This design was run with modified .lib files in place of the original ASAP7 PDK's. Gate delays, capacitances and power were changed (see the excerpt below), so these are not the results of the original ASAP7. The PDK's .lef, .gds and wire RC files are unchanged.

===== src/rtl/axi4_wr_seq_pkg.sv =====
`default_nettype none
// ============================================================================
// Module   : axi4_wr_seq_pkg
// Brief    : Shared types and helpers for the AXI4 write-path sequencer.
// Revision : 1.0 - initial release
// ============================================================================
package axi4_wr_seq_pkg;

    typedef enum logic {
        W_IDLE = 1'b0,
        W_DATA = 1'b1
    } w_state_t;

    // Width of a counter that must hold 0..max_outstanding inclusive.
    function automatic int OUT_W(input int max_outstanding);
        return $clog2(max_outstanding) + 1;
    endfunction

endpackage
`default_nettype wire


===== src/rtl/axi4_wr_len_fifo.sv =====
`default_nettype none
// ============================================================================
// Module   : axi4_wr_len_fifo
// Brief    : Synchronous first-word-fall-through FIFO holding burst lengths;
//            exposes the head and the entry behind it for zero-bubble reloads.
// Revision : 1.0 - initial release
// ============================================================================
module axi4_wr_len_fifo #(
    parameter int WIDTH = 8,
    parameter int DEPTH = 8
) (
    input  logic             clk,
    input  logic             rst,
    input  logic             i_push,
    input  logic [WIDTH-1:0] i_data,
    input  logic             i_pop,
    output logic [WIDTH-1:0] o_head,
    output logic [WIDTH-1:0] o_next,
    output logic             o_empty,
    output logic             o_full,
    output logic             o_multi
);

    localparam int c_ptr_w = $clog2(DEPTH);
    localparam int c_cnt_w = c_ptr_w + 1;
    localparam logic [c_cnt_w-1:0] c_depth   = c_cnt_w'(DEPTH);
    localparam logic [c_cnt_w-1:0] c_cnt_one = c_cnt_w'(1);
    localparam logic [c_ptr_w-1:0] c_ptr_one = c_ptr_w'(1);

    logic [WIDTH-1:0]   r_mem_q [DEPTH];
    logic [c_ptr_w-1:0] r_rd_ptr_q, w_rd_ptr_d;
    logic [c_ptr_w-1:0] r_wr_ptr_q, w_wr_ptr_d;
    logic [c_ptr_w-1:0] w_rd_next;
    logic [c_cnt_w-1:0] r_count_q, w_count_d;
    logic               w_do_push, w_do_pop;

    assign o_empty = (r_count_q == '0);
    assign o_full  = (r_count_q == c_depth);
    assign o_multi = (r_count_q > c_cnt_one);

    // Simultaneous push/pop is legal at both extremes; occupancy stays put.
    assign w_do_push = i_push && (!o_full || i_pop);
    assign w_do_pop  = i_pop && (!o_empty || i_push);

    assign w_rd_next = r_rd_ptr_q + c_ptr_one;
    assign o_head    = r_mem_q[r_rd_ptr_q];
    assign o_next    = r_mem_q[w_rd_next];

    always_comb begin
        w_rd_ptr_d = r_rd_ptr_q;
        w_wr_ptr_d = r_wr_ptr_q;
        w_count_d  = r_count_q;
        if (w_do_push) begin
            w_wr_ptr_d = r_wr_ptr_q + c_ptr_one;
        end
        if (w_do_pop) begin
            w_rd_ptr_d = w_rd_next;
        end
        if (w_do_push && !w_do_pop) begin
            w_count_d = r_count_q + c_cnt_one;
        end else if (!w_do_push && w_do_pop) begin
            w_count_d = r_count_q - c_cnt_one;
        end
    end

    always_ff @(posedge clk) begin
        if (rst) begin
            r_rd_ptr_q <= '0;
            r_wr_ptr_q <= '0;
            r_count_q  <= '0;
        end else begin
            r_rd_ptr_q <= w_rd_ptr_d;
            r_wr_ptr_q <= w_wr_ptr_d;
            r_count_q  <= w_count_d;
        end
    end

    always_ff @(posedge clk) begin
        if (w_do_push) begin
            r_mem_q[r_wr_ptr_q] <= i_data;
        end
    end

endmodule
`default_nettype wire


===== src/rtl/axi4_wr_fifo_sequencer.sv =====
`default_nettype none
// ============================================================================
// Module   : axi4_wr_fifo_sequencer
// Brief    : Sequences AW/W/B write FIFOs onto an AXI4 master write port,
//            generating WLAST and bounding outstanding bursts.
//            Define AXI4_WR_SEQ_CHECK_EN to build the sticky protocol checks.
// Revision : 1.0 - initial release
// ============================================================================
module axi4_wr_fifo_sequencer
    import axi4_wr_seq_pkg::*;
#(
    parameter int LEN_W           = 8,
    parameter int MAX_OUTSTANDING = 8
) (
    input  logic                              aclk,
    input  logic                              areset,
    input  logic                              aw_rd_empty,
    output logic                              aw_rd_en,
    input  logic [LEN_W-1:0]                  aw_len,
    output logic                              m_awvalid,
    input  logic                              m_awready,
    input  logic                              w_rd_empty,
    output logic                              w_rd_en,
    input  logic                              w_last,
    output logic                              m_wvalid,
    input  logic                              m_wready,
    output logic                              m_wlast,
    input  logic                              m_bvalid,
    output logic                              m_bready,
    input  logic                              b_wr_full,
    output logic                              b_wr_en,
    output logic [OUT_W(MAX_OUTSTANDING)-1:0] outstanding,
    output logic                              wlast_err,
    output logic                              b_err
);

    localparam int c_out_w = OUT_W(MAX_OUTSTANDING);
    localparam logic [c_out_w-1:0] c_max_out  = c_out_w'(MAX_OUTSTANDING);
    localparam logic [c_out_w-1:0] c_out_one  = c_out_w'(1);
    localparam logic [LEN_W-1:0]   c_len_one  = LEN_W'(1);
    localparam logic [LEN_W-1:0]   c_len_zero = '0;

    w_state_t           r_state_q, w_state_d;
    logic [LEN_W-1:0]   r_beat_cnt_q, w_beat_cnt_d;
    logic [c_out_w-1:0] r_outstanding_q, w_outstanding_d;
    logic               r_rst_hold_q;
    logic               w_gate, w_in_data;
    logic               w_lenq_empty, w_lenq_full, w_lenq_multi, w_lenq_pop;
    logic [LEN_W-1:0]   w_lenq_head, w_lenq_next;

    // Outputs stay quiet during reset and for one cycle after it.
    assign w_gate = areset || r_rst_hold_q;

    assign m_awvalid = !w_gate && !aw_rd_empty && (r_outstanding_q < c_max_out) && !w_lenq_full;
    assign aw_rd_en  = m_awvalid && m_awready;

    assign w_in_data  = !w_gate && (r_state_q == W_DATA);
    assign m_wvalid   = w_in_data && !w_rd_empty;
    assign w_rd_en    = m_wvalid && m_wready;
    assign m_wlast    = w_in_data && (r_beat_cnt_q == c_len_zero);
    assign w_lenq_pop = w_rd_en && m_wlast;

    assign m_bready    = !w_gate && !b_wr_full;
    assign b_wr_en     = m_bvalid && m_bready;
    assign outstanding = w_gate ? '0 : r_outstanding_q;

    axi4_wr_len_fifo #(
        .WIDTH (LEN_W),
        .DEPTH (MAX_OUTSTANDING)
    ) u_len_fifo (
        .clk     (aclk),
        .rst     (areset),
        .i_push  (aw_rd_en),
        .i_data  (aw_len),
        .i_pop   (w_lenq_pop),
        .o_head  (w_lenq_head),
        .o_next  (w_lenq_next),
        .o_empty (w_lenq_empty),
        .o_full  (w_lenq_full),
        .o_multi (w_lenq_multi)
    );

    always_comb begin
        w_state_d    = r_state_q;
        w_beat_cnt_d = r_beat_cnt_q;
        case (r_state_q)
            W_IDLE: begin
                if (!w_lenq_empty) begin
                    w_beat_cnt_d = w_lenq_head;
                    w_state_d    = W_DATA;
                end
            end
            W_DATA: begin
                if (w_rd_en) begin
                    if (r_beat_cnt_q != c_len_zero) begin
                        w_beat_cnt_d = r_beat_cnt_q - c_len_one;
                    // Next burst is either already queued or being pushed right now.
                    end else if (w_lenq_multi) begin
                        w_beat_cnt_d = w_lenq_next;
                    end else if (aw_rd_en) begin
                        w_beat_cnt_d = aw_len;
                    end else begin
                        w_state_d = W_IDLE;
                    end
                end
            end
            default: w_state_d = W_IDLE;
        endcase
    end

    always_comb begin
        w_outstanding_d = r_outstanding_q;
        if (aw_rd_en && !b_wr_en) begin
            w_outstanding_d = r_outstanding_q + c_out_one;
        end else if (!aw_rd_en && b_wr_en && (r_outstanding_q != '0)) begin
            w_outstanding_d = r_outstanding_q - c_out_one;
        end
    end

    always_ff @(posedge aclk) begin
        if (areset) begin
            r_state_q       <= W_IDLE;
            r_beat_cnt_q    <= '0;
            r_outstanding_q <= '0;
            r_rst_hold_q    <= 1'b1;
        end else begin
            r_state_q       <= w_state_d;
            r_beat_cnt_q    <= w_beat_cnt_d;
            r_outstanding_q <= w_outstanding_d;
            r_rst_hold_q    <= 1'b0;
        end
    end

`ifdef AXI4_WR_SEQ_CHECK_EN
    logic r_wlast_err_q, w_wlast_err_d;
    logic r_b_err_q, w_b_err_d;

    always_comb begin
        w_wlast_err_d = r_wlast_err_q || (w_rd_en && (w_last != m_wlast));
        w_b_err_d     = r_b_err_q || (b_wr_en && (r_outstanding_q == '0));
    end

    always_ff @(posedge aclk) begin
        if (areset) begin
            r_wlast_err_q <= 1'b0;
            r_b_err_q     <= 1'b0;
        end else begin
            r_wlast_err_q <= w_wlast_err_d;
            r_b_err_q     <= w_b_err_d;
        end
    end

    assign wlast_err = !w_gate && r_wlast_err_q;
    assign b_err     = !w_gate && r_b_err_q;
`else
    logic w_unused_w_last;
    assign w_unused_w_last = w_last;
    assign wlast_err       = 1'b0;
    assign b_err           = 1'b0;
`endif

endmodule
`default_nettype wire


===== config.mk =====
export PLATFORM = asap7
export DESIGN_NAME = axi4_wr_fifo_sequencer
export DESIGN_NICKNAME = d
export VERILOG_FILES = /design/src/rtl/axi4_wr_seq_pkg.sv /design/src/rtl/axi4_wr_len_fifo.sv /design/src/rtl/axi4_wr_fifo_sequencer.sv
export SDC_FILE = /design/constraint.sdc
export NUM_CORES = 1
export LEC_CHECK = 0
export ABC_AREA = 1
export BUFFER_PORTS_ARGS = -buffer_cell BUFx2_ASAP7_75t_R
export CELL_PAD_IN_SITES_DETAIL_PLACEMENT = 0
export CELL_PAD_IN_SITES_GLOBAL_PLACEMENT = 1
export CORE_MARGIN = 1.5
export CORE_UTILIZATION = 40
export CORNER = TC
export DETAILED_ROUTE_END_ITERATION = 16
export HOLD_SLACK_MARGIN = 5.0
export PLACE_DENSITY = 0.75
export SYNTH_ARGS = -nofsm -noshare
export SYNTH_HDL_FRONTEND = slang
export SYNTH_HIERARCHICAL = 1
export SYNTH_MINIMUM_KEEP_SIZE = 0
export SYNTH_SLANG_ARGS = --single-unit
export TC_NLDM_LIB_FILES = /design/modified/asap7sc7p5t_AO_RVT_TT_nldm_211120.lib /design/modified/asap7sc7p5t_INVBUF_RVT_TT_nldm_220122.lib /design/modified/asap7sc7p5t_OA_RVT_TT_nldm_211120.lib /design/modified/asap7sc7p5t_SIMPLE_RVT_TT_nldm_211120.lib /design/modified/asap7sc7p5t_SEQ_RVT_TT_nldm_220123.lib
export TNS_END_PERCENT = 50

===== constraint.sdc =====
# times in ps, capacitances in fF
create_clock -name aclk -period 900 [get_ports aclk]
set_input_delay 0 -clock aclk [delete_from_list [all_inputs] [get_ports aclk]]
set_output_delay 0 -clock aclk [all_outputs]
set_load 2 [all_outputs]

===== asap7_excerpts/config.mk =====
# Some lines of asap7/config.mk
# The design's config.mk overrides what is set with ?=.
export DONT_USE_CELLS          = *x1p*_ASAP7* *xp*_ASAP7*
export DONT_USE_CELLS          += SDF* ICG*
export IO_PLACER_H             ?= M4
export IO_PLACER_V             ?= M5
export MIN_ROUTING_LAYER       ?= M2
export MIN_CLK_ROUTING_LAYER   ?= M4
export MAX_ROUTING_LAYER       ?= M7

===== asap7_excerpts/tech.lef =====
# Some lines of asap7/lef/asap7_tech_1x_201209.lef
LAYER M1
  TYPE ROUTING ;
  DIRECTION VERTICAL ;
  PITCH 0.036 ;
  WIDTH 0.018 ;
END M1
LAYER M2
  TYPE ROUTING ;
  DIRECTION HORIZONTAL ;
  WIDTH 0.018 ;
  PITCH 0.045 0.036 ;
END M2
LAYER M3
  TYPE ROUTING ;
  DIRECTION VERTICAL ;
  PITCH 0.036 ;
  WIDTH 0.018 ;
END M3
LAYER M4
  TYPE ROUTING ;
  DIRECTION HORIZONTAL ;
  PITCH 0.048 ;
  WIDTH 0.024 ;
END M4
LAYER M5
  TYPE ROUTING ;
  DIRECTION VERTICAL ;
  PITCH 0.048 ;
  WIDTH 0.024 ;
END M5
LAYER M6
  TYPE ROUTING ;
  DIRECTION HORIZONTAL ;
  PITCH 0.064 ;
  WIDTH 0.032 ;
END M6
LAYER M7
  TYPE ROUTING ;
  DIRECTION VERTICAL ;
  PITCH 0.064 ;
  WIDTH 0.032 ;
  TYPE ROUTING ;
  DIRECTION VERTICAL ;
END M7
# Some lines of asap7/lef/asap7sc7p5t_28_R_1x_220121a.lef
SITE asap7sc7p5t
  CLASS CORE ;
  SIZE 0.054 BY 0.270 ;
END asap7sc7p5t

===== asap7_excerpts/setRC.tcl =====
# Some lines of asap7/setRC.tcl
# kohm/um and fF/um, for estimates until the routed wires are extracted.
set_layer_rc -layer M2 -resistance 4.62311E-02 -capacitance 1.84542E-01
set_layer_rc -layer M3 -resistance 3.63251E-02 -capacitance 1.53955E-01
set_layer_rc -layer M4 -resistance 2.03083E-02 -capacitance 1.89434E-01
set_layer_rc -layer M5 -resistance 1.93005E-02 -capacitance 1.71593E-01
set_layer_rc -layer M6 -resistance 1.18619E-02 -capacitance 1.76146E-01
set_layer_rc -layer M7 -resistance 1.25311E-02 -capacitance 1.47030E-01
set_wire_rc -signal -resistance 3.23151E-02 -capacitance 1.73323E-01
set_wire_rc -clock -resistance 5.13971E-02 -capacitance 1.44549E-01

===== asap7_excerpts/modified/cells.lib =====
/* modified .lib: these are not the original PDK's values */
/* Excerpt of the modified library that the flow read. Cells: for some kinds of gate, the type with
   the most instances after synthesis of the first run. Some cells of the worst setup path after
   layout of the first run are included. Some of that path's arcs have their delay table, with only
   the index points near the path's slews and loads. The other tables are samples, cut to their
   first index points. Units and nominal conditions, the same in each file, are given once. Other
   cells, attributes and tables are omitted. */
/* /design/modified/asap7sc7p5t_AO_RVT_TT_nldm_211120.lib (modified) */
library (asap7sc7p5t_AO_RVT_TT_nldm_211120) {
  delay_model : table_lookup;
  capacitive_load_unit (1,ff);
  leakage_power_unit : "1pW";
  time_unit : "1ps";
  voltage_unit : "1V";
  input_threshold_pct_fall : 50;
  input_threshold_pct_rise : 50;
  nom_voltage : 0.7;
  output_threshold_pct_fall : 50;
  output_threshold_pct_rise : 50;
  slew_lower_threshold_pct_fall : 10;
  slew_lower_threshold_pct_rise : 10;
  slew_upper_threshold_pct_fall : 90;
  slew_upper_threshold_pct_rise : 90;
  lu_table_template (delay_template_7x7_x1) {
    variable_1 : input_net_transition;
    variable_2 : total_output_net_capacitance;
  }
  cell (AO21x1_ASAP7_75t_R) {
    area : 0.08748;
    leakage_power () {
      value : 69.1598;
    }
    pin (Y) {
      direction : output;
      function : "(A1 * A2) + (B)";
      max_capacitance : 46.08;
    }
    pin (A1) {
      direction : input;
      capacitance : 0.778435;
      rise_capacitance : 0.778435;
      fall_capacitance : 0.766471;
    }
    pin (A2) {
      direction : input;
      capacitance : 0.798028;
      rise_capacitance : 0.798028;
      fall_capacitance : 0.797454;
    }
    pin (B) {
      direction : input;
      capacitance : 0.799032;
      rise_capacitance : 0.790314;
      fall_capacitance : 0.799032;
    }
  }
  cell (AOI21x1_ASAP7_75t_R) {
    area : 0.11664;
    pin (Y) {
      direction : output;
      function : "(!A1 * !B) + (!A2 * !B)";
      max_capacitance : 23.04;
      timing () {
        related_pin : "A1";
        timing_sense : negative_unate;
        timing_type : combinational;
        cell_fall (delay_template_7x7_x1) {
          index_1 ("10, 20, 40, 80");
          index_2 ("2.88, 5.76, 11.52");
          values ( \
            "16.0161, 24.3243, 40.8131", \
            "19.4128, 27.6394, 44.1556", \
            "25.307, 34.5715, 51.0209", \
            "33.0133, 45.4963, 64.7131" \
          );
        }
      }
    }
    pin (A1) {
      direction : input;
      capacitance : 1.55753;
      rise_capacitance : 1.53836;
      fall_capacitance : 1.55753;
    }
    pin (A2) {
      direction : input;
      capacitance : 1.3486;
      rise_capacitance : 1.3486;
      fall_capacitance : 1.34745;
    }
    pin (B) {
      direction : input;
      capacitance : 1.58812;
      rise_capacitance : 1.58812;
      fall_capacitance : 1.58536;
    }
  }
}
/* /design/modified/asap7sc7p5t_INVBUF_RVT_TT_nldm_220122.lib (modified) */
library (asap7sc7p5t_INVBUF_RVT_TT_nldm_211120) {
  lu_table_template (delay_template_7x7_x1) {
    variable_1 : input_net_transition;
    variable_2 : total_output_net_capacitance;
  }
  cell (BUFx2_ASAP7_75t_R) {
    area : 0.0729;
    leakage_power () {
      value : 128.24;
    }
    pin (Y) {
      direction : output;
      function : "A";
      max_capacitance : 92.16;
      timing () {
        related_pin : "A";
        timing_sense : positive_unate;
        timing_type : combinational;
        cell_rise (delay_template_7x7_x1) {
          index_1 ("5, 10, 20");
          index_2 ("1.44, 2.88");
          values ( \
            "16.9677, 20.2898", \
            "18.7488, 22.0011", \
            "21.9856, 25.2599" \
          );
        }
      }
    }
    pin (A) {
      direction : input;
      capacitance : 0.502222;
      rise_capacitance : 0.502222;
      fall_capacitance : 0.502176;
    }
  }
  cell (INVx1_ASAP7_75t_R) {
    area : 0.04374;
    leakage_power () {
      value : 33.7648;
    }
    pin (Y) {
      direction : output;
      function : "!A";
      max_capacitance : 46.08;
      timing () {
        related_pin : "A";
        timing_sense : negative_unate;
        timing_type : combinational;
        cell_rise (delay_template_7x7_x1) {
          index_1 ("10, 20, 40");
          index_2 ("1.44, 2.88");
          values ( \
            "13.3583, 19.9098", \
            "17.5589, 24.3393", \
            "23.8034, 32.4715" \
          );
        }
      }
    }
    pin (A) {
      direction : input;
      capacitance : 0.886497;
      rise_capacitance : 0.886497;
      fall_capacitance : 0.886095;
    }
  }
}
/* /design/modified/asap7sc7p5t_OA_RVT_TT_nldm_211120.lib (modified) */
library (asap7sc7p5t_OA_RVT_TT_nldm_211120) {
  lu_table_template (delay_template_7x7_x1) {
    variable_1 : input_net_transition;
    variable_2 : total_output_net_capacitance;
  }
  power_lut_template (power_template_7x7_x1) {
    variable_1 : input_transition_time;
    variable_2 : total_output_net_capacitance;
  }
  cell (OA21x2_ASAP7_75t_R) {
    area : 0.10206;
    leakage_power () {
      value : 204.495;
    }
    pin (Y) {
      direction : output;
      function : "(A1 * B) + (A2 * B)";
      max_capacitance : 92.16;
      timing () {
        related_pin : "A1";
        timing_sense : positive_unate;
        timing_type : combinational;
        cell_rise (delay_template_7x7_x1) {
          index_1 ("80, 160, 320");
          index_2 ("1.44, 2.88");
          values ( \
            "38.7009, 42.4601", \
            "49.0175, 52.971", \
            "62.279, 66.7314" \
          );
        }
      }
      internal_power () {
        related_pin : "B";
        when : "(!A1 * A2)";
        rise_power (power_template_7x7_x1) {
          index_1 ("5, 10");
          index_2 ("1.44, 2.88");
          values ( \
            "0.0943976, 0.0989593", \
            "0.0923852, 0.0968094" \
          );
        }
      }
    }
    pin (A1) {
      direction : input;
      capacitance : 0.660074;
      rise_capacitance : 0.651103;
      fall_capacitance : 0.660074;
    }
    pin (A2) {
      direction : input;
      capacitance : 0.69602;
      rise_capacitance : 0.69487;
      fall_capacitance : 0.69602;
    }
    pin (B) {
      direction : input;
      capacitance : 0.681458;
      rise_capacitance : 0.681458;
      fall_capacitance : 0.672482;
    }
  }
}
/* /design/modified/asap7sc7p5t_SIMPLE_RVT_TT_nldm_211120.lib (modified) */
library (asap7sc7p5t_SIMPLE_RVT_TT_nldm_211120) {
  lu_table_template (delay_template_7x7_x1) {
    variable_1 : input_net_transition;
    variable_2 : total_output_net_capacitance;
  }
  power_lut_template (power_template_7x7_x1) {
    variable_1 : input_transition_time;
    variable_2 : total_output_net_capacitance;
  }
  cell (AND3x1_ASAP7_75t_R) {
    area : 0.08748;
    leakage_power () {
      value : 111.844;
    }
    pin (Y) {
      direction : output;
      function : "(A * B * C)";
      max_capacitance : 46.08;
    }
    pin (A) {
      direction : input;
      capacitance : 0.619243;
      rise_capacitance : 0.618557;
      fall_capacitance : 0.619243;
    }
    pin (B) {
      direction : input;
      capacitance : 0.580666;
      rise_capacitance : 0.580666;
      fall_capacitance : 0.568156;
    }
    pin (C) {
      direction : input;
      capacitance : 0.579904;
      rise_capacitance : 0.579904;
      fall_capacitance : 0.566241;
    }
  }
  cell (AND3x4_ASAP7_75t_R) {
    area : 0.20412;
    pin (Y) {
      direction : output;
      function : "(A * B * C)";
      max_capacitance : 184.32;
      timing () {
        related_pin : "B";
        timing_sense : positive_unate;
        timing_type : combinational;
        cell_fall (delay_template_7x7_x1) {
          index_1 ("40, 80, 160, 320");
          index_2 ("2.88, 5.76");
          values ( \
            "34.3444, 37.4552", \
            "45.005, 48.2957", \
            "59.9649, 63.6884", \
            "80.8921, 85.1861" \
          );
        }
      }
    }
    pin (A) {
      direction : input;
      capacitance : 1.04466;
      rise_capacitance : 1.04317;
      fall_capacitance : 1.04466;
    }
    pin (B) {
      direction : input;
      capacitance : 1.00049;
      rise_capacitance : 1.00049;
      fall_capacitance : 0.962191;
    }
    pin (C) {
      direction : input;
      capacitance : 1.03403;
      rise_capacitance : 1.03403;
      fall_capacitance : 0.994624;
    }
  }
  cell (FAx1_ASAP7_75t_R) {
    area : 0.20412;
    leakage_power () {
      value : 173.995;
    }
    pin (CON) {
      direction : output;
      function : "(!A * !B) + (!A * !CI) + (!B * !CI)";
      max_capacitance : 46.08;
      timing () {
        related_pin : "A";
        timing_sense : negative_unate;
        timing_type : combinational;
        cell_rise (delay_template_7x7_x1) {
          index_1 ("5, 10, 20");
          index_2 ("0.72, 1.44");
          values ( \
            "13.9891, 18.0927", \
            "15.1543, 19.2972", \
            "17.2394, 21.377" \
          );
        }
      }
    }
    pin (SN) {
      direction : output;
      function : "(A * B * !CI) + (A * !B * CI) + (!A * B * CI) + (!A * !B * !CI)";
      max_capacitance : 46.08;
    }
    pin (A) {
      direction : input;
      capacitance : 2.101;
      rise_capacitance : 2.09678;
      fall_capacitance : 2.101;
    }
    pin (B) {
      direction : input;
      capacitance : 2.29622;
      rise_capacitance : 2.29524;
      fall_capacitance : 2.29622;
    }
    pin (CI) {
      direction : input;
      capacitance : 1.71863;
      rise_capacitance : 1.71614;
      fall_capacitance : 1.71863;
    }
  }
  cell (NAND2x1_ASAP7_75t_R) {
    area : 0.08748;
    leakage_power () {
      value : 48.3548;
    }
    pin (Y) {
      direction : output;
      function : "(!A) + (!B)";
      max_capacitance : 46.08;
      timing () {
        related_pin : "B";
        timing_sense : negative_unate;
        timing_type : combinational;
        cell_rise (delay_template_7x7_x1) {
          index_1 ("10, 20, 40");
          index_2 ("2.88, 5.76, 11.52");
          values ( \
            "17.1381, 27.533, 48.0525", \
            "20.3864, 30.7354, 51.3781", \
            "26.8976, 37.6346, 58.1416" \
          );
        }
      }
    }
    pin (A) {
      direction : input;
      capacitance : 1.16842;
      rise_capacitance : 1.16842;
      fall_capacitance : 1.12569;
    }
    pin (B) {
      direction : input;
      capacitance : 1.16859;
      rise_capacitance : 1.16683;
      fall_capacitance : 1.16859;
    }
  }
  cell (NOR2x1_ASAP7_75t_R) {
    area : 0.08748;
    leakage_power () {
      value : 75.4978;
    }
    pin (Y) {
      direction : output;
      function : "(!A * !B)";
      max_capacitance : 46.08;
      internal_power () {
        related_pin : "B";
        rise_power (power_template_7x7_x1) {
          index_1 ("5, 10, 20");
          index_2 ("0.72, 1.44");
          values ( \
            "0.209835, 0.213947", \
            "0.203182, 0.20951", \
            "0.198614, 0.201986" \
          );
        }
      }
    }
    pin (A) {
      direction : input;
      capacitance : 1.22166;
      rise_capacitance : 1.17577;
      fall_capacitance : 1.22166;
    }
    pin (B) {
      direction : input;
      capacitance : 1.24096;
      rise_capacitance : 1.24096;
      fall_capacitance : 1.23795;
    }
  }
  cell (NOR2x2_ASAP7_75t_R) {
    area : 0.1458;
    pin (Y) {
      direction : output;
      function : "(!A * !B)";
      max_capacitance : 92.16;
      timing () {
        related_pin : "B";
        timing_sense : negative_unate;
        timing_type : combinational;
        cell_fall (delay_template_7x7_x1) {
          index_1 ("10, 20, 40");
          index_2 ("1.44, 2.88");
          values ( \
            "7.33926, 9.30368", \
            "9.44304, 11.956", \
            "12.3345, 15.7932" \
          );
        }
      }
    }
    pin (A) {
      direction : input;
      capacitance : 2.35556;
      rise_capacitance : 2.27242;
      fall_capacitance : 2.35556;
    }
    pin (B) {
      direction : input;
      capacitance : 2.50201;
      rise_capacitance : 2.50201;
      fall_capacitance : 2.49309;
    }
  }
  cell (OR3x1_ASAP7_75t_R) {
    area : 0.08748;
    leakage_power () {
      value : 69.1505;
    }
    pin (Y) {
      direction : output;
      function : "(A) + (B) + (C)";
      max_capacitance : 46.08;
      timing () {
        related_pin : "A";
        timing_sense : positive_unate;
        timing_type : combinational;
        cell_rise (delay_template_7x7_x1) {
          index_1 ("5, 10");
          index_2 ("0.72, 1.44");
          values ( \
            "13.7038, 16.8559", \
            "15.4298, 18.5759" \
          );
        }
      }
    }
    pin (A) {
      direction : input;
      capacitance : 0.857688;
      rise_capacitance : 0.857688;
      fall_capacitance : 0.854647;
    }
    pin (B) {
      direction : input;
      capacitance : 0.80194;
      rise_capacitance : 0.785527;
      fall_capacitance : 0.80194;
    }
    pin (C) {
      direction : input;
      capacitance : 0.802355;
      rise_capacitance : 0.784411;
      fall_capacitance : 0.802355;
    }
  }
  cell (TIELOx1_ASAP7_75t_R) {
    area : 0.04374;
    leakage_power () {
      value : 1.17547;
    }
    pin (L) {
      direction : output;
      function : "0";
    }
  }
  cell (XOR2x2_ASAP7_75t_R) {
    area : 0.16038;
    leakage_power () {
      value : 126.826;
    }
    pin (Y) {
      direction : output;
      function : "(A * !B) + (!A * B)";
      max_capacitance : 92.16;
      timing () {
        related_pin : "A";
        timing_sense : positive_unate;
        timing_type : combinational;
        when : "!B";
        cell_rise (delay_template_7x7_x1) {
          index_1 ("5, 10, 20");
          index_2 ("1.44, 2.88, 5.76");
          values ( \
            "18.5898, 21.7426, 27.1459", \
            "19.5633, 22.7139, 28.1172", \
            "21.3684, 24.5043, 29.8887" \
          );
        }
      }
    }
    pin (A) {
      direction : input;
      capacitance : 1.04975;
      rise_capacitance : 0.956628;
      fall_capacitance : 1.04975;
    }
    pin (B) {
      direction : input;
      capacitance : 1.10812;
      rise_capacitance : 1.10812;
      fall_capacitance : 1.09934;
    }
  }
}
/* /design/modified/asap7sc7p5t_SEQ_RVT_TT_nldm_220123.lib (modified) */
library (asap7sc7p5t_SEQ_RVT_TT_nldm_220123) {
  lu_table_template (delay_template_7x7) {
    variable_1 : input_net_transition;
    variable_2 : total_output_net_capacitance;
  }
  power_lut_template (passive_power_template_7x1) {
    variable_1 : input_transition_time;
  }
  cell (DFFHQNx1_ASAP7_75t_R) {
    area : 0.2916;
    leakage_power () {
      value : 137.842;
    }
    pin (QN) {
      direction : output;
      function : "IQN";
      max_capacitance : 46.08;
      timing () {
        related_pin : "CLK";
        timing_sense : non_unate;
        timing_type : rising_edge;
        cell_rise (delay_template_7x7) {
          index_1 ("20, 40");
          index_2 ("11.52, 23.04");
          values ( \
            "76.221, 110.46", \
            "80.2845, 114.511" \
          );
        }
      }
    }
    pin (CLK) {
      direction : input;
      capacitance : 0.66463;
      rise_capacitance : 0.664254;
      fall_capacitance : 0.66463;
      internal_power () {
        when : "(!D * !QN)";
        fall_power (passive_power_template_7x1) {
          index_1 ("5, 10");
          values ( \
            "0.52793, 0.524773" \
          );
        }
      }
    }
    pin (D) {
      direction : input;
      capacitance : 0.782351;
      rise_capacitance : 0.782351;
      fall_capacitance : 0.777988;
    }
    ff (IQN,IQNN) {
      clocked_on : "CLK";
      next_state : "!D";
    }
  }
}

Results with the modified .lib:
* After elaboration in Yosys (flattened, before gate mapping)
Memories as Yosys holds them, arrays and structs flattened. A register that Yosys moved wholly into a read port is not among the register bits.
Cells that the tools add are included.
** Cells by class
- $add $sub $neg :: 7
- $mul :: 0
- Divide/modulo/power cells :: 0
- $lt $le $gt $ge :: 2
- Eq/ne operators :: 4
- Shift operators :: 0
- Mux-type cells :: 22
- Bitwise logic cells :: 1
- Reduce and logical (&&, ||, !) cells :: 38
** Operators with widths (count)
- 8-bit 2-to-1 mux :: 5
- 4-bit 2-to-1 mux :: 5
- 1-bit logical AND :: 18
- 8-bit case mux with 2 select lines :: 1
- 1-bit zero test :: 10
- 4-bit by 1-bit adder with 4-bit output (second input constant) :: 2
- 8-bit zero test :: 1
- 1-bit 2-to-1 mux :: 8
- 8-bit nonzero test :: 1
- 4-bit by 1-bit subtractor with 4-bit output (second input constant) :: 2
- 8-bit by 1-bit subtractor with 8-bit output (second input constant) :: 1
- 3-bit by 1-bit adder with 3-bit output (second input constant) :: 2
- 3-bit 2-to-1 mux :: 2
- 4-bit == test (second input constant) :: 1
- 4-bit by 1-bit > comparator with 1-bit output (second input constant) :: 1
- 4-bit zero test :: 1
- 4-bit less-than comparator (second input constant) :: 1
- 2-bit != test (second input constant) :: 2
- 4-bit by 2-bit != test with 1-bit output (second input constant) :: 1
- 2-bit nonzero test :: 2
- 4-bit nonzero test :: 1
- 1-bit logical OR :: 3
- 3-bit AND reduction :: 1
- 1-bit case mux with 2 select lines :: 1
- 1-bit NOT :: 1
** Storage, ports and cells
- Register bits :: 24
- Bits in latches :: 0
- RAM bits :: 64
- ROM bits :: 0
- Output and inout port bits :: 13
- Memories :: 1
** Memory list
- u_len_fifo.r_mem_q :: words 8, width 8, read ports 2, clocked after Yosys merged registers in 1, wr ports 1, line axi4_wr_len_fifo.sv:30 : logic [WIDTH-1:0] r_mem_q [DEPTH];

* Depth between registers and ports, before layout
Gate-level depths: netlist of the first run.
- Depth in word-level cells :: 12
- Gate-level depth with buffers :: 15

* Modules after synthesis
The synthesis of the first run kept the hierarchy.
** Modules (own cells, without submodules)
- axi4_wr_len_fifo :: times used 1, cells each 607, area each 71.355 µm²
- axi4_wr_fifo_sequencer :: times used 1, cells each 177, area each 19.523 µm²

* Worst setup path before layout of the first run
No wires, ideal clock.
- Path type :: register to register
- From :: register r_beat_cnt_q[1]
- To :: memory u_len_fifo.r_mem_q[5][6]
- Library setup time :: 4.2 ps
- Arrival :: 355.2 ps
- Slack :: 540.6 ps
- Stages on the path, launching flop included :: 14
- Buffers on the path :: 3
- Clock period less this slack :: 359.4 ps
- Path through :: DFFHQNx1 > BUFx3 > NAND3x1 > NOR3x1 > NAND3x1 > NOR2x1 > AND2x2 > BUFx3 > INVx1 > AOI21x1 > NAND2x2 > BUFx6f > OA21x2 > NOR2x2
** Between the ends
- Cells in the longest elaborated chain, start to end :: 7
** RTL lines
- start: declaration :: line axi4_wr_fifo_sequencer.sv:44 : logic [LEN_W-1:0] r_beat_cnt_q, w_beat_cnt_d;
- start signal: assignment :: line axi4_wr_fifo_sequencer.sv:128 : r_beat_cnt_q <= w_beat_cnt_d;
- 8-bit zero test :: line axi4_wr_fifo_sequencer.sv:60 : assign m_wlast = w_in_data && (r_beat_cnt_q == c_len_zero);
- 1-bit logical AND :: line axi4_wr_fifo_sequencer.sv:60
- 1-bit logical AND :: line axi4_wr_fifo_sequencer.sv:61 : assign w_lenq_pop = w_rd_en && m_wlast;
- via w_lenq_pop :: line axi4_wr_fifo_sequencer.sv:48 : logic w_lenq_empty, w_lenq_full, w_lenq_multi, w_lenq_pop;
- 1-bit logical OR :: line axi4_wr_len_fifo.sv:42 : assign w_do_push = i_push && (!o_full || i_pop);
- 1-bit logical AND :: line axi4_wr_len_fifo.sv:42
- 1-bit 2-to-1 mux :: line axi4_wr_len_fifo.sv:79 : if (w_do_push) begin
- 1-bit 2-to-1 mux (not written as such) :: line axi4_wr_len_fifo.sv:80 : r_mem_q[r_wr_ptr_q] <= i_data;
- end: declaration :: line axi4_wr_len_fifo.sv:30
The timed path passes the listed nets, and every way through them passes these cells.

* Worst setup path in the final report of the first run
- From :: register r_state_q
- To :: memory u_len_fifo.r_mem_q[5][7]
** Between the ends
- Cells in the longest elaborated chain, start to end :: 8
** RTL lines
- start: declaration :: line axi4_wr_fifo_sequencer.sv:43 : w_state_t r_state_q, w_state_d;
- start signal: assignment :: line axi4_wr_fifo_sequencer.sv:127 : r_state_q <= w_state_d;
- 1-bit logical AND (*) :: line axi4_wr_fifo_sequencer.sv:57 : assign w_in_data = !w_gate && (r_state_q == W_DATA);
- 1-bit logical AND :: line axi4_wr_fifo_sequencer.sv:58 : assign m_wvalid = w_in_data && !w_rd_empty;
- 1-bit logical AND :: line axi4_wr_fifo_sequencer.sv:59 : assign w_rd_en = m_wvalid && m_wready;
- 1-bit logical AND (*) :: line axi4_wr_fifo_sequencer.sv:61
- via w_lenq_pop :: line axi4_wr_fifo_sequencer.sv:48
- 1-bit logical OR (*) :: line axi4_wr_len_fifo.sv:42
- 1-bit logical AND (*) :: line axi4_wr_len_fifo.sv:42
- 1-bit 2-to-1 mux (*) :: line axi4_wr_len_fifo.sv:79
- 1-bit 2-to-1 mux (not written as such) (*) :: line axi4_wr_len_fifo.sv:80
Mark *: on every way through the listed nets, which the timed path passes. The rest lies on a longest branch.

* The excerpt's cells in the synthesized netlist of the first run
** Instances and area
- NOR2x1 :: count 122, area of all instances 10.673 µm²
- DFFHQNx1 :: count 91, area of all instances 26.536 µm²
- OA21x2 :: count 85, area of all instances 8.675 µm²
- AND3x1 :: count 73, area of all instances 6.386 µm²
- AO21x1 :: count 70, area of all instances 6.124 µm²
- INVx1 :: count 70, area of all instances 3.062 µm²
- OR3x1 :: count 37, area of all instances 3.237 µm²
- NAND2x1 :: count 36, area of all instances 3.149 µm²
- BUFx2 :: count 31, area of all instances 2.260 µm²
- NOR2x2 :: count 11, area of all instances 1.604 µm²
- AOI21x1 :: count 11, area of all instances 1.283 µm²
- XOR2x2 :: count 7, area of all instances 1.123 µm²
- AND3x4 :: count 1, area of all instances 0.204 µm²
- FAx1 :: count 1, area of all instances 0.204 µm²
- TIELOx1 :: count 1, area of all instances 0.044 µm²
- types not in the excerpt (24) :: count 137, area of all instances 16.315 µm²
- all cells :: count 784, area of all instances 90.877 µm²

* Slew, load and delay along the final worst setup path of the first run
With extracted wires. A load is pins plus wire; the timer also models wire resistance, so a delay can differ from the table's value at that load.
** Launch
- Path type :: register to register
- Launch clock arrival :: 66.4 ps
** Arcs
- DFFHQNx1 :: timing arc CLK -> QN, edges rise -> rise, input wire delay 0.0 ps, slew at the input 32.4 ps, load 12.01 fF, cell delay 78.4 ps, output arrival 144.8 ps
- INVx1 :: timing arc A -> Y, edges rise -> fall, input wire delay 4.0 ps, slew at the input 90.7 ps, load 10.91 fF, cell delay 78.3 ps, output arrival 227.1 ps
- AND3x4 :: timing arc B -> Y, edges fall -> fall, input wire delay 2.3 ps, slew at the input 107.5 ps, load 1.79 fF, cell delay 48.8 ps, output arrival 278.2 ps
- NAND2x1 :: timing arc B -> Y, edges fall -> rise, input wire delay 0.2 ps, slew at the input 11.8 ps, load 3.67 fF, cell delay 20.4 ps, output arrival 298.7 ps
- INVx1 :: timing arc A -> Y, edges rise -> fall, input wire delay 0.2 ps, slew at the input 35.6 ps, load 2.13 fF, cell delay 22.8 ps, output arrival 321.8 ps
- AND2x2 :: timing arc A -> Y, edges fall -> fall, input wire delay 0.1 ps, slew at the input 26.4 ps, load 6.02 fF, cell delay 32.2 ps, output arrival 354.2 ps
- INVx1 :: timing arc A -> Y, edges fall -> rise, input wire delay 1.1 ps, slew at the input 25.0 ps, load 2.81 fF, cell delay 25.9 ps, output arrival 381.2 ps
- AOI21x1 :: timing arc A1 -> Y, edges rise -> fall, input wire delay 0.2 ps, slew at the input 34.8 ps, load 4.93 fF, cell delay 30.0 ps, output arrival 411.4 ps
- NAND2x2 :: timing arc B -> Y, edges fall -> rise, input wire delay 0.3 ps, slew at the input 40.7 ps, load 31.31 fF, cell delay 67.1 ps, output arrival 478.8 ps
- OA21x2 :: timing arc A1 -> Y, edges rise -> rise, input wire delay 12.7 ps, slew at the input 148.3 ps, load 2.59 fF, cell delay 50.6 ps, output arrival 542.1 ps
- NOR2x2 :: timing arc B -> Y, edges rise -> fall, input wire delay 0.1 ps, slew at the input 20.0 ps, load 0.84 fF, cell delay 8.4 ps, output arrival 550.6 ps
** At the end point
- Arrival :: 550.7 ps
- Required time :: 964.0 ps
- Slack :: 413.3 ps

Results with the modified .lib:
==> impl_metrics.csv, run 1 <==
group,metric,value,unit
drt,wl_per_cell,2.22,microns
synthesis,synth_area,90.9,sq um
layout,regArea,26.5,sq um
timing,fin_skew,6.15,ps
global_routing,grt_pass1_wl,3.12,mm
timing,tightest_slew,199,ps
synthesis,ys_seq_area_frac,0.292,
drt,firstDrtPassIters,6,
timing,hold_violations,0,
worst_setup_path,required,964,ps
pwr,ir_drop,0.973,mV
global_routing,grt_usage,0.0744,
layout,drive_gt1_frac,0.264,
clock_tree,cts-root-buf,"BUFx4",
timing,max_slew_margin,0.377,
outcome,status,"complete, no violations",
timing,min_period_over_period,0.541,
drt,final_antenna_net_count,0,
drt,viasPerCell,7.17,
global_routing,grt_start_max_net_pins,35,
worst_setup_path,cp-end-kind,"flop",
drt,post-route-drc-count,0,
drt,drtIter0Drc,154,
clock_tree,cts_buffers,9,
pwr,power_density,2770,nW/um^2
timing,tns,0,ps
job,max_cap_viol_count,0,
placed_design,portBuffers,26,
timing,timing.fmax,2.05,GHz
timing,period_minus_slack,487,ps
min_path,hp-class,"in2reg",
placed_design,place.gp.congestion,0.553,
worst_setup_path,path_max_fanout,34,
worst_setup_path,cp_data_arrival_time,551,ps
layout,multi_input_area,54.7,sq um
pwr,fin_total_pwr,0.260,mW
layout,area_growth,3.31,%
drt,drt-total-wl,2.00,mm
placed_design,hpwlAfterDp,1.34,mm
clock_tree,clkTransAtPathRegs,34,ps
worst_setup_path,start_kind,"flop",
synthesis,netlist_instances,784,
layout,finalNetCount,804,
timing,rsz0062_at_grt,"no",
timing,report.final.slew_viol_count,0,
die,initial_utilization,0.408,
synthesis,ys_ff_latch,91,
die,die-area,327,sq um
die,die_h,18.1,microns
die,num_io_pins,30,
synthesis,ys_warn_count,33,
layout,fill_cells,1090,
synthesis,postSynthAreaPerCell,0.116,sq um
timing,setup_violations,0,
pwr,leakagePower,76.3,nW
clock_tree,cts.sinks,91,
clock_tree,cts_setup_buffers,0,
clock_tree,cts_htree_levels,3,
drt,dr_total_vias,6437,
die,die_x,18.1,microns
clock_tree,cts_tree,"done",
clock_tree,cts_max_path_buffers,2,
synthesis,ys_types,39,
global_routing,overflow,0,
global_routing,first_global_vias,6000,
layout,n_antenna_cell,0,
die,std_cell_rows,55,
clock_tree,insertion_delay,68,ps
worst_setup_path,critical_path_class,"reg2reg",
die,core,223,sq um
synthesized netlist by cell type, drive strengths merged:
cell type / n / area [sq um]
AOI21: 11 / 1.28
OA21: 85 / 8.68
DFFHQN: 91 / 26.5
AND5: 6 / 0.700
INV: 79 / 3.89
XOR2: 8 / 1.30
OA211: 1 / 0.117
AND2: 16 / 1.46
AND3: 81 / 7.30
NOR2: 133 / 12.3
NOR3: 7 / 1.12
OR3: 37 / 3.24
AOI22: 4 / 0.583
AO22: 7 / 0.919
AND4: 6 / 0.612
AOI211: 1 / 0.175
FA: 1 / 0.204
OR2: 1 / 0.0875
AO21: 70 / 6.12
NAND2: 43 / 4.17
NAND3: 2 / 0.321
OAI21: 33 / 3.85
BUF: 59 / 5.73
TIELO: 1 / 0.0437
XNOR2: 1 / 0.160
path summary, 6_finish.rpt:
check | start | endpoint | slack [ps] | cells after the start
worst max-delay path | r_state_q | u_len_fifo/r_mem_q[5][7] | 413 | 10
worst min-delay path | aw_len[5] | r_beat_cnt_q[5] | 8 | 7
worst max register to register | r_state_q | u_len_fifo/r_mem_q[5][7] | 413 | 10
worst min register to register | u_len_fifo/r_rd_ptr_q[2] | flop | 52 | 1
sequential cells by signal (all words and copies together) (netlist names), named ones only:
register               count
u_len_fifo/r_mem_q        64
r_beat_cnt_q               8
r_outstanding_q            4
u_len_fifo/r_count_q       4
u_len_fifo/r_rd_ptr_q      3
u_len_fifo/r_wr_ptr_q      3
r_rst_hold_q               1
r_state_q                  1
metrics by stage:
step	util	instances	worst slack, ps	instance area (sq um)	hold WS (ps)
4_1_cts	0.421	898	416	93.9	5.86
3_3_place_gp	0.407	866	423	90.6	45.0
5_1_grt	0.421	898	392	93.9	5.46
6_report	0.421	898	413	93.9	8.24
3_5_place_dp	0.407	866	424	90.6	45.6
2_1_floorplan	-	785	541	90.9	-7.95
critical path: stages, from the launching register on:
cell	delay [ps]
DFFHQNx1	78
INVx1	78
AND3x4	49
NAND2x1	20
INVx1	23
AND2x2	32
INVx1	26
AOI21x1	30
NAND2x2	67
OA21x2	51
NOR2x2	8
cell type report:
class	instances	area share
clock buffer	12	0.0188
clock inverter	1	0.000932
inverter	79	0.0415
multi-input combinational	554	0.582
sequential	91	0.283
tap	110	0.0342
tie	2	0.000932
timing repair buffer	49	0.0387
layout by cell type (no fill, tap or decap), types with 11 or more instances in the layout:
cell type    n
NOR2x1     122
AND2x2      15
OR3x1       37
OA21x2      85
OAI21x1     33
AO21x1      70
NOR2x2      11
INVx1       70
AOI21x1     11
AND3x1      73
NAND2x1     36
BUFx2       45
DFFHQNx1    91
power by group:
group	switching [mW]	internal, mW
clock network	0.0508	0.0360
logic	0.0316	0.0182
registers	0.00644	0.117
total	0.0888	0.171
cell families (layout without fill, tap and decap cells):
group | after synthesis | in the layout | share of synthesized area
buf+inv | 138 | 141 | 0.106
compound gates | 212 | 212 | 0.239
simple gates | 332 | 332 | 0.344
flops | 91 | 91 | 0.292
other cells | 1 | 2 | 0.000481
fa+ha+maj | 1 | 1 | 0.00225
xor+xnor | 9 | 9 | 0.0160
repair_timing:
action / CTS / global route
resized for setup: 0 / 0
hold buffers: 19 / 0
endpoints found under the hold margin: 18 / 0
layer usage:
metal | GRT usage | wire length (microns) | up-vias | part of all wire
M7 | 0 | 0 | - | 0
M6 | 0 | 0 | 0 | 0
M5 | 0.0156 | 39 | 0 | 0.020
M4 | 0.0180 | 163 | 34 | 0.082
M3 | 0.154 | 976 | 328 | 0.49
M2 | 0.173 | 816 | 3482 | 0.41
M1 | - | - | 2593 | -
Note: power is estimated with default switching activity, not from simulation.
==> run 2: changes to the inputs <==
clock period = 460 ps   (was 900 ps; I/O delays follow)
Results with the modified .lib:
==> impl_metrics.csv, run 2 (synthesized netlist as in run 1, its figures left out) <==
group,metric,value,unit
outcome,status,"complete, no violations",
drt,viasPerCell,7.45,
clock_tree,cts.sinks,91,
layout,final_cell_mix,"NOR2x1 (122), DFFHQNx1 (91), OA21x2 (85)",
min_path,holdPathEnd,"u_len_fifo/r_mem_q[1][6]",
timing,worst_hold_slack,7.96,ps
worst_setup_path,r2r_cells,11,
pwr,leakagePower,79.1,nW
die,std_cell_rows,55,
layout,finalNetCount,820,
drt,firstDrtPassIters,4,
min_path,hp-class,"in2reg",
layout,fill_cells,1114,
layout,largest_reg_flops,64,
timing,fin_ws,49.8,ps
clock_tree,cts_buffers,9,
global_routing,first_global_vias,6240,
drt,wl_m2,861,microns
timing,rsz0062_at_grt,"no",
clock_tree,cts_tree,"done",
drt,post-route-drc-count,0,
drt,wl_per_cell,2.35,microns
worst_setup_path,cp-end-kind,"flop",
min_path,whs_path_depth,4,
die,die_h,18.1,microns
clock_tree,cts_resized,0,
worst_setup_path,cp_data_arrival_time,477,ps
layout,multi_input_area,54.7,sq um
placed_design,hpwlAfterDp,1.44,mm
layout,drive_gt1_frac,0.280,
worst_setup_path,critical_path_class,"reg2reg",
global_routing,grt_pass1_wl,3.30,mm
clock_tree,cts_max_path_buffers,2,
job,max_cap_viol_count,0,
pwr,ir_drop,1.52,mV
clock_tree,cts_setup_buffers,0,
layout,regMostFlops,"u_len_fifo/r_mem_q",
timing,hold_violations,0,
clock_tree,cts_htree_levels,3,
die,die_x,18.1,microns
worst_setup_path,r2r-end,"u_len_fifo/r_mem_q[5][4]",
placed_design,place_area,92.0,sq um
timing,timing.fmax,2.44,GHz
drt,dr_wl_m4,182,microns
timing,tightest_slew,185,ps
worst_setup_path,start_kind,"flop",
layout,regArea,26.5,sq um
die,die-area,327,sq um
timing,max_slew_margin,0.421,
die,initial_utilization,0.408,
drt,wl_m3,1.08,mm
worst_setup_path,required,527,ps
global_routing,grt_usage,0.0796,
timing,tns,0,ps
layout,final_common_cell,"NOR2x1",
timing,min_period_over_period,0.892,
global_routing,overflow,0,
placed_design,place.gp.congestion,0.554,
die,core,223,sq um
layout,area_growth,4.94,%
timing,fin_skew,5.05,ps
pwr,power_density,5410,nW/um^2
drt,drt-total-wl,2.15,mm
placed_design,portBuffers,26,
worst_setup_path,rr_startpoint,"u_len_fifo/r_count_q[3]",
placed_design,dp_slack,53.1,ps
min_path,hp-start,"aw_len[6]",
timing,report.final.slew_viol_count,0,
layout,reg.largest.list,"u_len_fifo/r_mem_q x64, r_beat_cnt_q x8",
layout,n_antenna_cell,0,
timing,period_minus_slack,410,ps
drt,drtIter0Drc,97,
clock_tree,cts_hold_buffers,20,
clock_tree,cts-root-buf,"BUFx4",
drt,dr_total_vias,6820,
clock_tree,insertion_delay,68,ps
worst_setup_path,path_max_fanout,34,
die,num_io_pins,30,
global_routing,grt_start_max_net_pins,35,
drt,final_antenna_net_count,0,
layout,fin_area,95.4,sq um
clock_tree,clkTransAtPathRegs,32,ps
timing,setup_violations,0,
worst_setup_path,ff2ff_setup_slack,50,ps
==> run 2: worst max-delay path, stage by stage (launching register included) <==
cell      delay (ps)
DFFHQNx1          71
INVx4             22
NAND2x2           12
NOR2x2            15
NOR3x1            19
NAND2x2           17
NOR2x1            33
INVx1             41
AOI21x1           32
NAND2x2           71
OA21x2            52
NOR2x2             9
==> run 2: layout make-up <==
| cell class | count | area share |
|---|---|---|
| Sequential cell | 91 | 0.278 |
| Tie cell | 2 | 0.000917 |
| Multi-Input combinational cell | 554 | 0.573 |
| Inverter | 79 | 0.0408 |
| Timing Repair Buffer | 65 | 0.0526 |
| Tap cell | 110 | 0.0336 |
| Clock buffer | 14 | 0.0197 |
| Clock inverter | 1 | 0.000764 |
==> run 2: how the worst max path moves through the flow <==
stage,startpoint,to,slack [ps],cells after the start
after detailed placement,areset,u_len_fifo/r_mem_q[5][4],53,13
after global routing,u_len_fifo/r_count_q[3],u_len_fifo/r_mem_q[5][6],38,11
after global placement,areset,u_len_fifo/r_mem_q[5][3],57,13
after CTS,u_len_fifo/r_count_q[3],u_len_fifo/r_mem_q[5][5],54,11
final,u_len_fifo/r_count_q[3],u_len_fifo/r_mem_q[5][4],50,11
after floorplan,r_beat_cnt_q[1],u_len_fifo/r_mem_q[5][6],101,13
==> run 2: power breakdown <==
part	internal, mW	total (mW)	leakage (nW)	switching (mW)
Combinational	0.0371	0.101	64.9	0.0637
Sequential	0.229	0.241	11.8	0.0121
Clock	0.0740	0.174	2.41	0.0998
==> run 2: per-stage QoR <==
stage | instances | power (mW) | utilization
3_3_place_gp | 881 | 0.348 | 0.412
4_1_cts | 916 | 0.516 | 0.428
5_1_grt | 916 | 0.529 | 0.428
2_1_floorplan | 785 | 0.336 | -
3_5_place_dp | 881 | 0.349 | 0.412
6_report | 916 | 0.516 | 0.428
==> run 2: per-layer routing <==
layer | vias to the layer above | part of all wire | global-route usage
M3 | 386 | 0.50 | 0.167
M6 | 0 | 0 | 0
M1 | 2627 | - | -
M4 | 32 | 0.085 | 0.0114
M5 | 2 | 0.013 | 0.0160
M7 | - | 0 | 0
M2 | 3773 | 0.40 | 0.189
==> run 3: changes to the inputs <==
CORE_ASPECT_RATIO = 1.75   (was not set)
CTS_BUF_LIST = BUFx4_ASAP7_75t_R BUFx8_ASAP7_75t_R   (was not set)
Results with the modified .lib:
==> impl_metrics.csv, run 3 (synthesized netlist as in run 1, its figures left out) <==
group,metric,value,unit
timing,fin_skew,6.42,ps
worst_setup_path,slowest_stage,"NOR2x1",
worst_setup_path,cp_data_arrival_time,456,ps
global_routing,grt_usage,0.0813,
timing,period_minus_slack,395,ps
layout,fill_cells,1222,
layout,largest_reg_flops,64,
outcome,status,"complete, no violations",
clock_tree,insertion_delay,71,ps
clock_tree,cts-root-buf,"BUFx4",
worst_setup_path,crit_buf_inv,3,
layout,regArea,26.5,sq um
drt,final_antenna_net_count,0,
clock_tree,cts_htree_levels,3,
pwr,leakagePower,79.9,nW
clock_tree,cts_hold_buffers,21,
drt,wl_m3,1.27,mm
layout,drive_gt1_frac,0.287,
worst_setup_path,max_stage_delay,69,ps
drt,viasPerCell,6.78,
timing,rsz0062_at_grt,"no",
layout,final_util,0.433,
drt,post-route-drc-count,0,
timing,fin_ws,64.5,ps
global_routing,overflow,0,
layout,area_growth,6.51,%
timing,min_period_over_period,0.860,
drt,firstDrtPassIters,3,
worst_setup_path,critical_path_class,"reg2reg",
drt,highest_layer,"M5",
clock_tree,clkTransAtPathRegs,34,ps
timing,setup_violations,0,
drt,wl_m2,761,microns
global_routing,first_global_vias,6143,
clock_tree,cts_setup_buffers,0,
drt,wl_per_cell,2.27,microns
worst_setup_path,crit_family,"simple AND/OR/NAND/NOR gates",
worst_setup_path,cpMostUsedCell,"NOR2x1",
timing,report.final.slew_viol_count,0,
layout,final_common_cell,"NOR2x1",
timing,tns,0,ps
die,die_x,14.4,microns
placed_design,place.gp.congestion,0.559,
job,max_cap_viol_count,0,
die,core,224,sq um
drt,dr_wl_m4,102,microns
worst_setup_path,cp-end-kind,"flop",
timing,timing.fmax,2.53,GHz
die,std_cell_rows,73,
layout,regMostFlops,"u_len_fifo/r_mem_q",
worst_setup_path,start_kind,"flop",
placed_design,place_area,93.6,sq um
global_routing,grt_start_max_net_pins,35,
die,die-area,330,sq um
clock_tree,cts_buffers,9,
worst_setup_path,crit_chain,"BUFx3 -> INVx2 -> NOR2x1 -> AO22x1 -> OAI21x1 -> OAI21x1 -> AND2x2 -> AOI21x1 -> NAND2x1 -> AND3x1 -> NOR2x1 -> BUFx2 -> NOR2x1",
layout,n_antenna_cell,0,
clock_tree,cts_resized,0,
clock_tree,cts_max_path_buffers,2,
layout,final_cell_mix,"NOR2x1 (122), DFFHQNx1 (91), OA21x2 (85)",
clock_tree,cts.sinks,91,
worst_setup_path,required,521,ps
die,die_h,22.9,microns
global_routing,grt_pass1_wl,3.35,mm
clock_tree,cts_tree,"done",
layout,finalNetCount,827,
drt,drtIter0Drc,107,
min_path,hp-class,"in2reg",
timing,tightest_slew,181,ps
layout,reg.largest.list,"u_len_fifo/r_mem_q x64, r_beat_cnt_q x8",
timing,hold_violations,0,
layout,fin_area,96.8,sq um
drt,drt-total-wl,2.18,mm
timing,max_slew_margin,0.436,
pwr,power_density,5170,nW/um^2
placed_design,dp_slack,56.1,ps
die,initial_utilization,0.407,
placed_design,hpwlAfterDp,1.55,mm
worst_setup_path,path_max_fanout,26,
die,num_io_pins,30,
layout,multi_input_area,54.7,sq um
drt,dr_total_vias,6505,
placed_design,portBuffers,26,
pwr,ir_drop,1.64,mV
-- run 3: cell types whose count changed in the layout (fill, tap and decap cells not counted), sizes merged --
cell / before / now
INV: 80 / 84
BUF: 79 / 83
-- run 3: final cells by class --
class / count / share of cell area
timing repair buffer: 72 / 0.0590
sequential: 91 / 0.274
clock inverter: 5 / 0.00377
tie: 2 / 0.000904
tap: 146 / 0.0440
clock buffer: 11 / 0.0131
multi-input combinational: 554 / 0.565
inverter: 79 / 0.0402
-- run 3: final timing paths --
check                           cells past startpoint  slack, ps               to                startpoint
worst max register to register                     13         65  r_beat_cnt_q[1]  u_len_fifo/r_rd_ptr_q[0]
worst max-delay path                               13         65  r_beat_cnt_q[1]  u_len_fifo/r_rd_ptr_q[0]
worst min-delay path                                7         10  r_beat_cnt_q[7]                 aw_len[7]
worst min register to register                      1         52             flop  u_len_fifo/r_rd_ptr_q[2]
-- run 3: tightest hold or removal path, stage by stage --
cell     delay, ps
BUFx2           15
BUFx2           19
AO21x1          21
NAND2x1         13
AOI21x1         11
NOR2x1           7
NOR2x1           8
-- run 3: report_power, final --
part	internal [mW]	switching, mW	total, mW
clock network	0.0498	0.108	0.158
registers	0.229	0.0122	0.241
logic	0.0374	0.0640	0.102
total	0.316	0.185	0.501
-- run 3: metal layers --
layer	vias to the layer above	GRT usage
M1	2642	-
M2	3601	0.156
M3	237	0.196
M4	25	0.0138
M5	0	0.0213
M6	0	0
M7	-	0
-- run 3: through the flow --
| stage | cells | total power [mW] | hold WS [ps] |
|---|---|---|---|
| final | 960 | 0.501 | 9.69 |
| after global routing | 960 | 0.514 | 8.46 |
| after CTS | 959 | 0.502 | 5.13 |
| after detailed placement | 922 | 0.349 | 45.2 |
| after global placement | 922 | 0.349 | 45.2 |
| after floorplan | 785 | 0.336 | -7.95 |
